**src/rtl/mdu_iterative.sv**
```systemverilog
// Iterative RV32M multiply/divide unit: shift-add multiply, restoring divide, one bit per cycle.
// One operation in flight; the result is held in DONE until the consumer takes it or flush kills it.
module mdu_iterative #(
  parameter int BITSIZE = 32
) (
  input  logic               clk_i,
  input  logic               rst_i,
  input  logic               flush_i,
  input  logic               valid_i,
  output logic               ready_o,
  input  logic [2:0]         operation_i,
  input  logic [BITSIZE-1:0] A_i,
  input  logic [BITSIZE-1:0] B_i,
  output logic               valid_o,
  input  logic               ready_i,
  output logic [BITSIZE-1:0] R_o
);

  localparam int CW = $clog2(BITSIZE) + 1;
  localparam logic [CW-1:0]      CNT_LAST   = CW'(BITSIZE - 1);
  localparam logic [BITSIZE-1:0] MIN_SIGNED = {1'b1, {(BITSIZE-1){1'b0}}};

  typedef enum logic [1:0] {IDLE, CALC, DONE} state_t;

  state_t                   state_q, state_d;
  logic [CW-1:0]            cnt_q, cnt_d;
  logic [2:0]               op_q, op_d;
  logic                     neg_q, neg_d;
  logic [BITSIZE-1:0]       a_mag_q, a_mag_d;
  logic [BITSIZE-1:0]       b_mag_q, b_mag_d;
  logic [2*BITSIZE-1:0]     prod_q, prod_d;
  logic [BITSIZE-1:0]       quot_q, quot_d;
  logic [BITSIZE:0]         rem_q, rem_d;
  logic [BITSIZE-1:0]       r_q, r_d;

  logic                     a_signed, b_signed, a_neg, b_neg;
  logic [BITSIZE-1:0]       a_abs, b_abs;
  logic                     div_by_zero, div_ovf, special;
  logic [BITSIZE-1:0]       special_res;

  assign a_signed = (operation_i == 3'b001) || (operation_i == 3'b010) ||
                    (operation_i == 3'b100) || (operation_i == 3'b110);
  assign b_signed = (operation_i == 3'b001) || (operation_i == 3'b100) ||
                    (operation_i == 3'b110);
  assign a_neg    = a_signed && A_i[BITSIZE-1];
  assign b_neg    = b_signed && B_i[BITSIZE-1];
  assign a_abs    = a_neg ? -A_i : A_i;
  assign b_abs    = b_neg ? -B_i : B_i;

  // Divide corner cases bypass the iteration entirely.
  assign div_by_zero = (B_i == '0);
  assign div_ovf     = !operation_i[0] && (A_i == MIN_SIGNED) && (B_i == '1);
  assign special     = operation_i[2] && (div_by_zero || div_ovf);
  assign special_res = div_by_zero ? (operation_i[1] ? A_i : '1)
                                   : (operation_i[1] ? '0 : MIN_SIGNED);

  logic [BITSIZE:0]         mul_sum;
  logic [2*BITSIZE-1:0]     mul_step, mul_fix;
  logic [BITSIZE+1:0]       div_shift, div_diff;
  logic [BITSIZE-1:0]       quot_step;
  logic [BITSIZE:0]         rem_step;
  logic [BITSIZE-1:0]       res_calc;

  // Multiplier sits in the low half of prod and is shifted out as partial products accumulate.
  assign mul_sum   = {1'b0, prod_q[2*BITSIZE-1:BITSIZE]} + (prod_q[0] ? {1'b0, a_mag_q} : '0);
  assign mul_step  = {mul_sum, prod_q[BITSIZE-1:1]};
  assign mul_fix   = neg_q ? -mul_step : mul_step;

  assign div_shift = {rem_q, quot_q[BITSIZE-1]};
  assign div_diff  = div_shift - {2'b00, b_mag_q};
  assign quot_step = {quot_q[BITSIZE-2:0], ~div_diff[BITSIZE+1]};
  assign rem_step  = div_diff[BITSIZE+1] ? div_shift[BITSIZE:0] : div_diff[BITSIZE:0];

  always_comb begin
    res_calc = '0;
    if (!op_q[2]) begin
      res_calc = (op_q[1:0] == 2'b00) ? mul_fix[BITSIZE-1:0] : mul_fix[2*BITSIZE-1:BITSIZE];
    end else if (!op_q[1]) begin
      res_calc = neg_q ? -quot_step : quot_step;
    end else begin
      res_calc = neg_q ? -rem_step[BITSIZE-1:0] : rem_step[BITSIZE-1:0];
    end
  end

  always_comb begin
    state_d = state_q;
    cnt_d   = cnt_q;
    op_d    = op_q;
    neg_d   = neg_q;
    a_mag_d = a_mag_q;
    b_mag_d = b_mag_q;
    prod_d  = prod_q;
    quot_d  = quot_q;
    rem_d   = rem_q;
    r_d     = r_q;
    case (state_q)
      IDLE: begin
        if (valid_i && !flush_i) begin
          op_d    = operation_i;
          neg_d   = (operation_i[2] && operation_i[1]) ? a_neg : (a_neg ^ b_neg);
          a_mag_d = a_abs;
          b_mag_d = b_abs;
          prod_d  = {{BITSIZE{1'b0}}, b_abs};
          quot_d  = a_abs;
          rem_d   = '0;
          cnt_d   = '0;
          if (special) begin
            r_d     = special_res;
            state_d = DONE;
          end else begin
            state_d = CALC;
          end
        end
      end
      CALC: begin
        if (flush_i) begin
          state_d = IDLE;
          cnt_d   = '0;
        end else begin
          if (op_q[2]) begin
            quot_d = quot_step;
            rem_d  = rem_step;
          end else begin
            prod_d = mul_step;
          end
          cnt_d = cnt_q + CW'(1);
          // Final bit is folded into the sign-corrected result in the same cycle.
          if (cnt_q == CNT_LAST) begin
            r_d     = res_calc;
            state_d = DONE;
            cnt_d   = '0;
          end
        end
      end
      DONE: begin
        if (flush_i || ready_i) state_d = IDLE;
      end
      default: state_d = IDLE;
    endcase
  end

  always_ff @(posedge clk_i) begin
    if (rst_i) begin
      state_q <= IDLE;
      cnt_q   <= '0;
      op_q    <= '0;
      neg_q   <= 1'b0;
      a_mag_q <= '0;
      b_mag_q <= '0;
      prod_q  <= '0;
      quot_q  <= '0;
      rem_q   <= '0;
      r_q     <= '0;
    end else begin
      state_q <= state_d;
      cnt_q   <= cnt_d;
      op_q    <= op_d;
      neg_q   <= neg_d;
      a_mag_q <= a_mag_d;
      b_mag_q <= b_mag_d;
      prod_q  <= prod_d;
      quot_q  <= quot_d;
      rem_q   <= rem_d;
      r_q     <= r_d;
    end
  end

  assign ready_o = (state_q == IDLE);
  assign valid_o = (state_q == DONE);
  assign R_o     = r_q;

endmodule

```
**config.mk**
```make
export PLATFORM = asap7
export DESIGN_NAME = mdu_iterative
export DESIGN_NICKNAME = d
export VERILOG_FILES = /design/src/rtl/mdu_iterative.sv
export SDC_FILE = /design/constraint.sdc
export NUM_CORES = 1
export LEC_CHECK = 0
export ABC_AREA = 0
export BUFFER_PORTS_ARGS = -buffer_cell BUFx3_ASAP7_75t_R
export CAP_MARGIN = 10
export CORE_MARGIN = 0.5
export CORE_UTILIZATION = 60
export CORNER = WC
export CTS_CLUSTER_DIAMETER = 20
export DETAILED_ROUTE_END_ITERATION = 6
export HOLD_SLACK_MARGIN = 8.0
export PLACE_DENSITY_LB_ADDON = 0.25
export REMOVE_ABC_BUFFERS = 1
export SKIP_LAST_GASP = 1
export SYNTH_ARGS = -nofsm -noshare
export SYNTH_HDL_FRONTEND = slang
export SYNTH_SLANG_ARGS = --single-unit
export TNS_END_PERCENT = 20
```
**constraint.sdc**
```tcl
# times in ps, capacitances in fF
create_clock -name clk_i -period 2610 [get_ports clk_i]
set_input_delay 522 -clock clk_i [delete_from_list [all_inputs] [get_ports clk_i]]
set_output_delay 522 -clock clk_i [all_outputs]
set_load 10 [all_outputs]
```
Word level (Yosys, flattened, before mapping):

Cells that the tools add are included.

* add/subtract/negate cells: 8
* eq/ne operators: 17
* multiplexer cells: 41
* bitwise operators: 2
* reduce and logical (&&, ||, !) cells: 26

Operators by type and width (count)
* 2-to-1 mux 32 bit: 18
* 2-to-1 mux 64 bit: 4
* 2-to-1 mux 33 bit: 4
* negation 32 bit: 4
* case mux 32 bit (2 select lines): 2
* case mux 64 bit (2 select lines): 1
* case mux 33 bit (2 select lines): 1
* == test 32 bit, second input constant: 2
* negation 64 bit: 1
* subtractor 34 x 32 -> 34 bit: 1
* adder 32 x 32 -> 33 bit: 1
* logical NOT 32 bit: 1
* 2-to-1 mux 6 bit: 3
* case mux 6 bit (2 select lines): 1
* 2-to-1 mux 2 bit: 5
* inequality test 2 bit, second input constant: 4
* AND reduction 4 bit: 2
* logical AND 1 bit: 7
* logical OR 1 bit: 7
* adder 6 x 1 -> 6 bit, second input constant: 1
* == test 3 bit, second input constant: 2
* == test 6 x 5 -> 1 bit, second input constant: 1
* inequality test 2 x 1 -> 1 bit, second input constant: 3
* case mux 2 bit (3 select lines): 1
* 14 further kinds: 17

* flip-flop bits (word level): 237

Logic depth before layout (Yosys ltp):

Gate-level depths: netlist (run 1).

* depth in word-level cells: 9
* mapped depth: 22

Worst setup path after synthesis (run 1):

OpenSTA, ideal clock, no wires.

* path kind: input to register
* start: input port A_i[1]
* end: register r_q[21], in the netlist R_o[21]
* library setup time: 28.4 ps
* data arrival time: 1339.5 ps
* data required time: 2581.6 ps
* slack: 1242.1 ps
* cell stages on the path: 16
* cells stage by stage: OR5x1 > OR5x1 > OR5x1 > OR4x1 > OR4x1 > OR3x1 > OR3x1 > OR2x2 > AO21x1 > AO21x1 > BUFx3 > INVx2 > BUFx2 > BUFx3 > OA21x2 > OA21x2

* longest elaborated chain between the ends: 7

RTL lines
* start, declared: RTL line 12 `input logic [BITSIZE-1:0] A_i,`
* == test 32 bit: RTL line 52 `assign div_ovf = !operation_i[0] && (A_i == MIN_SIGNED) && (B_i == '1);`
* logical AND 1 bit (2 in series): RTL line 52
* logical OR 1 bit: RTL line 53 `assign special = operation_i[2] && (div_by_zero || div_ovf);`
* logical AND 1 bit: RTL line 53
* inequality test 2 x 1 -> 1 bit (no line)
* AND reduction 5 bit (no line)
* end signal, assigned: RTL line 164 `r_q <= r_d;`
* end, declared: RTL line 34 `logic [BITSIZE-1:0] r_q, r_d;`

Every way passes these cells.
A chain may end at the register's enable or synchronous reset.

Worst setup path in the final report (run 1):

* start: input port A_i[1]
* end: register r_q[16], in the netlist R_o[16]

The elaborated chain is that of the path after synthesis.

==> results of run 1 <==
-- sequential cells by signal, summed over array words and instances (netlist names) --
signal,cells
R_o,32
a_mag_q,32
b_mag_q,32
cnt_q,6
neg_q,1
op_q,3
prod_q,64
quot_q,32
rem_q,33
state_q,2
-- placed cells by master (no fill, tap or decap), types with 14 or more instances in the layout --
cell	instances
AND4x1	54
MAJx2	27
AO221x1	31
AND2x2	223
BUFx3	106
BUFx16f	14
OR4x1	51
AO21x1	169
AO32x1	45
OR5x1	25
XOR2x2	58
OAI21x1	52
NOR2x1	86
BUFx2	26
AND3x1	113
INVx1	180
OA211x2	196
AO22x1	21
AND5x1	25
DFFHQNx1	233
AOI211x1	85
OR2x2	79
XNOR2x2	217
AOI21x1	39
OAI22x1	41
OA21x2	159
NAND2x1	170
OR3x1	190
-- worst max-delay path: stages --
cell     delay, ps
BUFx3           28
OR5x1           90
OR5x1          104
OR5x1           98
OR4x1           89
OR4x1           76
OR3x1           59
OR3x1           65
OR2x2           42
AO21x1          39
AO21x2          61
INVx2           90
OA21x2          68
OA211x2         39
AO32x1          37
-- path summary, 6_finish.rpt --
path,start,endpoint,cells past startpoint
min,cnt_q[5],cnt_q[5],2
max reg2reg,prod_q[0],R_o[29],16
max,A_i[1],R_o[16],15
min reg2reg,cnt_q[5],cnt_q[5],2
-- per-layer routing --
metal  GRT usage [%]  vias up  wire length (um)  part of all wire [%]
M7                 0        -                 0                     0
M6                 0        0                 5                 0.055
M5             1.941        8               171                   1.9
M4             4.586      192              1259                    14
M3             34.68     2324              4535                    50
M2             38.29    15600              3118                    34
M1                 -    10310                 -                     -
-- through the flow --
| stage | hold WS, ps | util, % |
|---|---|---|
| floorplan | 81.78 | - |
| global placement | 87.60 | 59.84 |
| detailed placement | 88.31 | 59.84 |
| CTS | 88.93 | 61.04 |
| global route | 94.92 | 61.04 |
| finish | 89.35 | 61.04 |
-- where the power goes --
group | leakage (uW) | switching, uW | internal (uW)
sequential | 0.630 | 11.3 | 94.1
clock | 0.143 | 33.5 | 40.7
combinational | 4.04 | 54.4 | 50.0
total | 4.81 | 99.2 | 185
-- layout make-up --
class,count,area (um^2)
inverters,185,8.194
clock inverters,3,0.5103
repair buffers,136,11.71
well taps,178,5.190
flip-flops and latches,237,69.20
clock buffers,26,6.474
multi-input cells,2240,252.8
fillers,3046,226.0
-- cell usage after synthesis, types with 27 or more instances --
| cell type | instances |
|---|---|
| AO32x1 | 45 |
| OR3x1 | 190 |
| AND3x1 | 113 |
| AO21x1 | 170 |
| AND2x2 | 223 |
| XNOR2x2 | 217 |
| AOI211x1 | 85 |
| OR2x2 | 79 |
| OA211x2 | 196 |
| AO221x1 | 31 |
| NOR2x1 | 86 |
| MAJx2 | 27 |
| INVx1 | 184 |
| BUFx2 | 281 |
| OA21x2 | 159 |
| XOR2x2 | 58 |
| OR4x1 | 51 |
| AOI21x1 | 39 |
| DFFHQNx1 | 237 |
| OAI22x1 | 41 |
| AND4x1 | 54 |
| OAI21x1 | 52 |
| NAND2x1 | 170 |
-- kinds of logic (layout without fill, tap and decap cells) --
kind of cell / Yosys count / after routing / share of synthesized area [%]
flip-flops: 237 / 237 / 19.66
buffers and inverters: 477 / 350 / 8.409
AO/OA/AOI/OAI: 896 / 896 / 30.99
XOR/XNOR: 275 / 275 / 12.55
AND/OR/NAND/NOR: 1040 / 1040 / 27.26
adder cells (fa/ha/maj): 29 / 29 / 1.124
==> flow_summary.toml, run 1 <==
[timing]
tns_ps = 0
period_minus_slack_ps = 1433
slew_headroom_pct = 8.230
finalHoldViolCount = 0
skew_ps = 11.05
setup_viol = 0
setup_ws_ps = 1177
timing.final.crit_share_pct = 54.90
rsz0062_at_grt = "false"
max_freq_ghz = 0.6979
slew_viol_final = 0
worstMarginPinSlew_ps = 293.7

[power]
vdd_drop_max_mv = 0.4694
power_density_nw_per_um2 = 815.7
total_power_uw = 288.8
leakagePower_uw = 4.809

[floorplan]
die_area_um2 = 635.1
io-pin-count = 106
initial_core_util_pct = 60.59
num_rows = 89
die_w_um = 25.20
die_h_um = 25.20
core_um2 = 580.0

[yosys]
synth_cells = 2954
ys.flop_type = "DFFHQNx1"
yosysTopAreaCellShare_pct = 19.66
avgSynthCellArea_um2 = 0.1190
async_reset_ff_share_pct = 0
synth-warning-count = 1
yosysSeqAreaShare_pct = 19.66
ys_top_cells_by_area = "DFFHQNx1, XNOR2x2, OA211x2"
synth-seq-cells = 237
syn_area_um2 = 351.4
yosysTopAreaCell = "DFFHQNx1"
ys_types = 44

[cells_and_area]
syn_to_final_growth_pct = 0.7469
fin_nets = 2891
fin_area_um2 = 354.1
diodes = 0
final_layout_size_suffix_gt1_share_pct = 41.85
stdcell_count = 3005

[status]
status = "complete, no violations"

[cts]
clock_path_buffers = 3
clkTransAtPathRegs_ps = 22
ctsHoldBuffers = 0
cts_tree = "done"
cts_resized = 0
cts-root-buf = "BUFx8"
cts_buffers = 17
clk_latency_ps = 125
postCtsSetupBuffers = 0
cts_htree_levels = 1
cts.sinks = 237

[critical_path]
worst-setup-path-type = "in2reg"
start_kind = "input port"
crit_path_end_kind = "register"
cp.required_ps = 2707
cp_max_fo = 30
critPathArrivalTime_ps = 1530
r2r_setup_slack_ps = 1358

[grt]
grt_max_degree = 89
grt_overflow = 0
grt_pass1_wl_um = 13480
grt_usage_pct = 16.46
grt_pass1_vias = 24520

[placement]
io_buffers = 105
place_ws_ps = 1075
numPlacedInstances = 2976
postPlaceCellArea_um2 = 347.1
dp_hpwl_um = 6898
routabilityCongestion = 0.6224

[route]
drt-initial-drc-count = 645
routed_via_density = 9.462
wire_per_inst_um = 3.025
routed_wl_um = 9090
num_vias = 28430
drcViolationCount = 0
first_pass_iters = 5
drtAntennaViolNets = 0

[min_path]
hold_class = "reg2reg"

[run]
drv_cap = 0
(Power assumes the default switching activity.)
==> run 2: changes to the inputs <==
- ABC_AREA: 0 -> 1
- CORE_UTILIZATION: 60 -> 57
- clock period: 2610 -> 1250 ps (I/O delays scaled with it)
==> run 2 against run 1 <==
  * First-iteration DRC count shrank 17%
  * Via count grew 0.63%
  * Final area grew 3.2%
  * Area after synthesis grew 1.2%
  * Cell count grew 13%
  * Combinational power grew 120%
==> flow_summary.toml, run 2 <==
[power]
p_sw_uw = 224.2
internal-power_uw = 373.3
total_power_uw = 602.4
power_density_nw_per_um2 = 1649
pwr-share-comb_pct = 39.5
power_frac_clock_pct = 25.5
switching_share_pct = 37.21
seqPwrFrac_pct = 35.0
leakagePower_uw = 5.019
vdd_drop_max_mv = 0.8779

[route]
wire_per_inst_um = 2.861
drcViolationCount = 0
num_vias = 28610
drtAntennaViolNets = 0
routed_via_density = 8.433
routed_wl_um = 9709
first_pass_iters = 5
drt-initial-drc-count = 533

[status]
status = "complete, no violations"

[yosys]
synth_cells = 3220
yosysSeqAreaShare_pct = 19.43
synth-seq-cells = 237
ys.flop_type = "DFFHQNx1"
synth_compound_area_share_pct = 33.59
synth_comb_area_leader = "compound AO/OA/AOI/OAI gates"
synth-warning-count = 1
synthTopCellsByCount = "INVx1, AO21x1, NOR2x1, AOI21x1, NAND2x1"
yosysTopAreaCellShare_pct = 19.43
yosysTopAreaCell = "DFFHQNx1"
yosys.area_share.simple_pct = 28.75
synth_most_common_cell = "INVx1"
synthAdderAreaFrac_pct = 0.1886
syn_area_um2 = 355.6
avgSynthCellArea_um2 = 0.1104
ys_top_cells_by_area = "DFFHQNx1, AOI21x1, AO21x1"
async_reset_ff_share_pct = 0
post_synth_xor_area_fraction_pct = 8.971
ys_types = 50

[placement]
place_ws_ps = 158.2
routabilityCongestion = 0.6352
io_buffers = 105
dp_hpwl_um = 7623

[grt]
grt_max_degree = 64
grt_usage_pct = 16.99
grt_pass1_vias = 25230
grt_overflow = 0
grt_pass1_wl_um = 14360

[timing]
tns_ps = 0
skew_ps = 13.67
slew_viol_final = 0
period_minus_slack_ps = 1062
finalHoldViolCount = 0
setup_ws_ps = 188.3
timing.final.crit_share_pct = 84.93
max_freq_ghz = 0.9419
slew_headroom_pct = 9.962
setup_viol = 0
rsz0062_at_grt = "false"
worstMarginPinSlew_ps = 288.1

[critical_path]
start_kind = "register"
critPathArrivalTime_ps = 1159
cp_max_fo = 27
crit_path_end_kind = "register"
worst-setup-path-type = "reg2reg"
cp.required_ps = 1347

[cells_and_area]
fin_nets = 3273
diodes = 0
syn_to_final_growth_pct = 2.755
final_cell_mix = "INVx1, AO21x1, NOR2x1"
top_register = "prod_q"
final_common_cell = "INVx1"
reg_top3 = "prod_q: 64 flops, rem_q: 33 flops"
largest_reg_flops = 64
final_util_pct = 59.09
final_layout_size_suffix_gt1_share_pct = 25.55

[cts]
cts.sinks = 237
cts_buffers = 17
postCtsSetupBuffers = 0
cts-root-buf = "BUFx8"
clkTransAtPathRegs_ps = 23
cts_resized = 0
clk_latency_ps = 128
clock_path_buffers = 3
cts_tree = "done"
cts_htree_levels = 1
ctsHoldBuffers = 0

[min_path]
hold_class = "reg2reg"

[floorplan]
num_rows = 92
die_h_um = 25.98
io-pin-count = 106
die_area_um2 = 674.8
die_w_um = 25.98
initial_core_util_pct = 57.51
core_um2 = 618.4

[run]
drv_cap = 0
[run 2: changes by cell type after synthesis, sizes merged, moves of 147 or more]
cell,previous run,this run
AO21,170,351
XNOR2,217,47
AOI21,39,272
OR3,190,43
OA211,196,14
OAI21,52,222
INV,185,403
NOR2,86,327
[run 2: cell type report]
| class | instances | area, um^2 |
|---|---|---|
| multi-input cells | 2404 | 254.3 |
| fillers | 3433 | 253.0 |
| flip-flops and latches | 237 | 69.17 |
| inverters | 403 | 18.04 |
| repair buffers | 136 | 11.82 |
| clock buffers | 23 | 6.124 |
| well taps | 184 | 5.365 |
| clock inverters | 6 | 0.5978 |
[run 2: cells by family (layout without fill, tap and decap cells)]
kind of cell	after synthesis	in the layout
AOI/OAI and AO/OA	1123	1123
and+or+nand+nor	1079	1079
buffers and inverters	579	568
DFF	237	237
xor gates and xnor gates	198	198
adders and majority gates	4	4
[run 2: power by group through the flow]
stage / registers (uW) / clock network (uW) / logic (uW)
after floorplan: 214 / 0 / 196
after detailed placement: 216 / 0 / 234
after global placement: 216 / 0 / 232
after global routing: 211 / 159 / 246
after CTS: 210 / 153 / 235
final: 211 / 154 / 238
[run 2: path summary, 6_finish.rpt]
path | start | to | slack, ps | depth (start not counted)
max | quot_q[31] | R_o[31] | 188 | 21
min | op_q[0] | op_q[0] | 83 | 1
max reg2reg | quot_q[31] | R_o[31] | 188 | 21
min reg2reg | op_q[0] | op_q[0] | 83 | 1
[run 2: metrics by stage]
| stage | cells | hold slack, ps | cell area (um^2) |
|---|---|---|---|
| 6_report | 3393 | 82.69 | 365.4 |
| 5_1_grt | 3393 | 84.46 | 365.4 |
| 4_1_cts | 3393 | 81.57 | 365.4 |
| 3_5_place_dp | 3364 | 81.44 | 358.7 |
| 3_3_place_gp | 3364 | 80.50 | 358.7 |
| 2_1_floorplan | 3044 | 74.47 | 341.2 |
[run 2: per-layer routing]
metal	vias up	global-route usage (%)	routed length, um
M1	10600	-	-
M2	15640	40.90	3423
M3	2191	34.73	4713
M4	178	4.134	1339
M5	8	2.593	224
M6	0	0	8
M7	-	0	0
[run 2: critical path, stage by stage, from the launching register on]
cell	delay (ps)
DFFHQNx1	106
NAND2x1	43
INVx1	25
FAx1	88
AOI21x1	41
OAI21x1	41
AOI21x1	43
OAI21x1	52
OAI21x1	36
BUFx3	89
NAND3x1	62
NAND2x1	36
NAND2x1	55
NOR2x1	51
NAND2x1	53
INVx1	25
NAND2x1	29
OAI21x1	23
AND2x2	45
OAI21x1	26
AOI21x1	21
AOI21x1	25
==> run 3: changes to the inputs <==
- clock period: 1250 -> 880 ps (I/O delays scaled with it)
==> run 3 against run 2 <==
  * Final area up 4.5%
  * Power rose by 44%
  * Sequential share of layout area shrank 0.81 points
  * Highest routed layer unchanged
  * Critical path type unchanged
  * Via count grew 4.0%
  * Worst hold slack worse by 5.6 ps
  * Core utilization increased by 2.6 points
  * Combinational power up 47%
  * Largest power group unchanged
  * Non-clock buffer count is 166 higher
==> flow_summary.toml, run 3 (synthesis gave the netlist of run 2 again) <==
[power]
vdd_drop_max_mv = 1.177
power_density_nw_per_um2 = 2274
leakagePower_uw = 5.440

[floorplan]
die_w_um = 25.98
io-pin-count = 106
num_rows = 92
initial_core_util_pct = 57.51
die_area_um2 = 674.8
core_um2 = 618.4
die_h_um = 25.98

[cells_and_area]
largest_reg_flops = 64
final_common_cell = "INVx1"
final_layout_size_suffix_gt1_share_pct = 30.23
fin_area_um2 = 381.7
final_cell_mix = "INVx1, AO21x1, NOR2x1"
fin_nets = 3440
syn_to_final_growth_pct = 7.331
reg_top3 = "prod_q: 64 flops, rem_q: 33 flops"
diodes = 0
top_register = "prod_q"

[grt]
grt_pass1_vias = 25780
grt_pass1_wl_um = 14480
grt_overflow = 0
grt_usage_pct = 17.16
grt_max_degree = 77

[status]
status = "complete, no violations"

[route]
first_pass_iters = 6
routed_wl_um = 9972
num_vias = 29760
wire_per_inst_um = 2.800
routed_via_density = 8.357
drtAntennaViolNets = 0
drcViolationCount = 0
drt-initial-drc-count = 566

[critical_path]
path_cells = "NAND2x1 > INVx1 > FAx1 > BUFx3 > AOI21x1 > OAI21x1 > AOI21x1 > OAI21x1 > OAI21x1 > BUFx10 > BUFx6f > AO21x1 > NAND2x2 > NOR2x2 > NAND2x1 > NOR2x1 > AOI21x1 > XOR2x1 > AO21x1 > NAND2x1 > AOI21x1"
cp_common_cell = "AOI21x1"
r2r-start = "quot_q[31]"
slowest_delay_ps = 100
critPathSlowestCell = "DFFHQNx1"
cp_max_fo = 5
r2r_setup_slack_ps = 5
critPathArrivalTime_ps = 977
r2r-end = "R_o[13]"
crit_path_end_kind = "register"
ff2ff_path_depth = 21
cp.required_ps = 983
worst-setup-path-type = "reg2reg"
start_kind = "register"

[cts]
cts.sinks = 237
clk_latency_ps = 129
clock_path_buffers = 3
cts-root-buf = "BUFx8"
clkTransAtPathRegs_ps = 24
cts_htree_levels = 1
cts_tree = "done"
cts_buffers = 17

[timing]
skew_ps = 13.59
tns_ps = 0
finalHoldViolCount = 0
slew_viol_final = 0
setup_viol = 0
slew_headroom_pct = 17.27
max_freq_ghz = 1.143
period_minus_slack_ps = 874.9
rsz0062_at_grt = "true"
timing.final.crit_share_pct = 99.41
worstMarginPinSlew_ps = 264.7

[run]
drv_cap = 0

[min_path]
hp-start = "op_q[0]"
holdPathStages = 1
hold_class = "reg2reg"
hold_end = "op_q[0]"

[placement]
postPlaceCellArea_um2 = 366.7
io_buffers = 105
routabilityCongestion = 0.6561
dp_hpwl_um = 7800
==> run 3: cell types whose count changed in the layout (fill, tap and decap cells not counted), sizes merged <==
cell / previous run / this run
INV: 409 / 408
BUF: 159 / 328
==> run 3: how the worst max path moves through the flow <==
stage | start | to | slack [ps]
final | quot_q[31] | R_o[13] | 5
after global routing | b_mag_q[0] | R_o[13] | -16
after global placement | prod_q[0] | R_o[21] | 1
after detailed placement | quot_q[31] | R_o[15] | -7
after CTS | b_mag_q[0] | R_o[15] | -12
after floorplan | flush_i | prod_q[13] | -1184
==> run 3: metal layers <==
metal / track usage (%) / wire [um] / vias to the layer above
M7: 0 / 0 / -
M5: 2.581 / 227 / 2
M2: 41.46 / 3437 / 16110
M6: 0 / 5 / 0
M1: - / - / 10940
M3: 34.52 / 4789 / 2537
M4: 4.742 / 1512 / 172
==> run 3: metrics by stage <==
stage / util, % / hold WS (ps) / cells / worst slack [ps] / power (uW)
4_1_cts: 60.42 / 77.47 / 3493 / -12.01 / 854.9
3_3_place_gp: 59.29 / 77.00 / 3463 / 1.063 / 639.4
6_report: 61.72 / 77.09 / 3561 / 5.150 / 868.0
3_5_place_dp: 59.29 / 77.33 / 3463 / -7.451 / 642.7
2_1_floorplan: - / 74.47 / 3044 / -1184 / 581.1
5_1_grt: 61.72 / 78.63 / 3561 / -15.71 / 886.2
==> run 3: repair_timing <==
item | in CTS | in global routing
hold buffers | 0 | 0
endpoints found under the hold margin | 0 | 0
gates resized for setup | 5 | 55
setup endpoints to repair | 10 | 23
pin swaps | 0 | 56
cloned | 0 | 7
setup buffers | 0 | 61
==> run 3: final cells by class <==
cell class                      instances  area [um^2]
Inverter                              403        18.20
Timing Repair inverter                  1      0.07290
Fill cell                            3333        236.7
Sequential cell                       237        69.17
Timing Repair Buffer                  302        26.38
Tap cell                              184        5.365
Clock inverter                          4       0.4374
Multi-Input combinational cell       2404        255.7
Clock buffer                           26        6.342
==> run 3: critical path, delay by kind of cell, from the launching register on <==
| family | cells | cell delay [ps] |
|---|---|---|
| AO/OA/AOI/OAI | 9 | 302 |
| XOR/XNOR | 1 | 48 |
| adder cells (fa/ha/maj) | 1 | 49 |
| buffers and inverters | 4 | 158 |
| flip-flops | 1 | 100 |
| AND/OR/NAND/NOR | 6 | 186 |
==> run 3: power breakdown <==
part	switching (uW)	internal (uW)	leakage [uW]
registers	21.2	275	0.625
clock network	101	119	0.141
logic	200	147	4.67
total	323	540	5.44
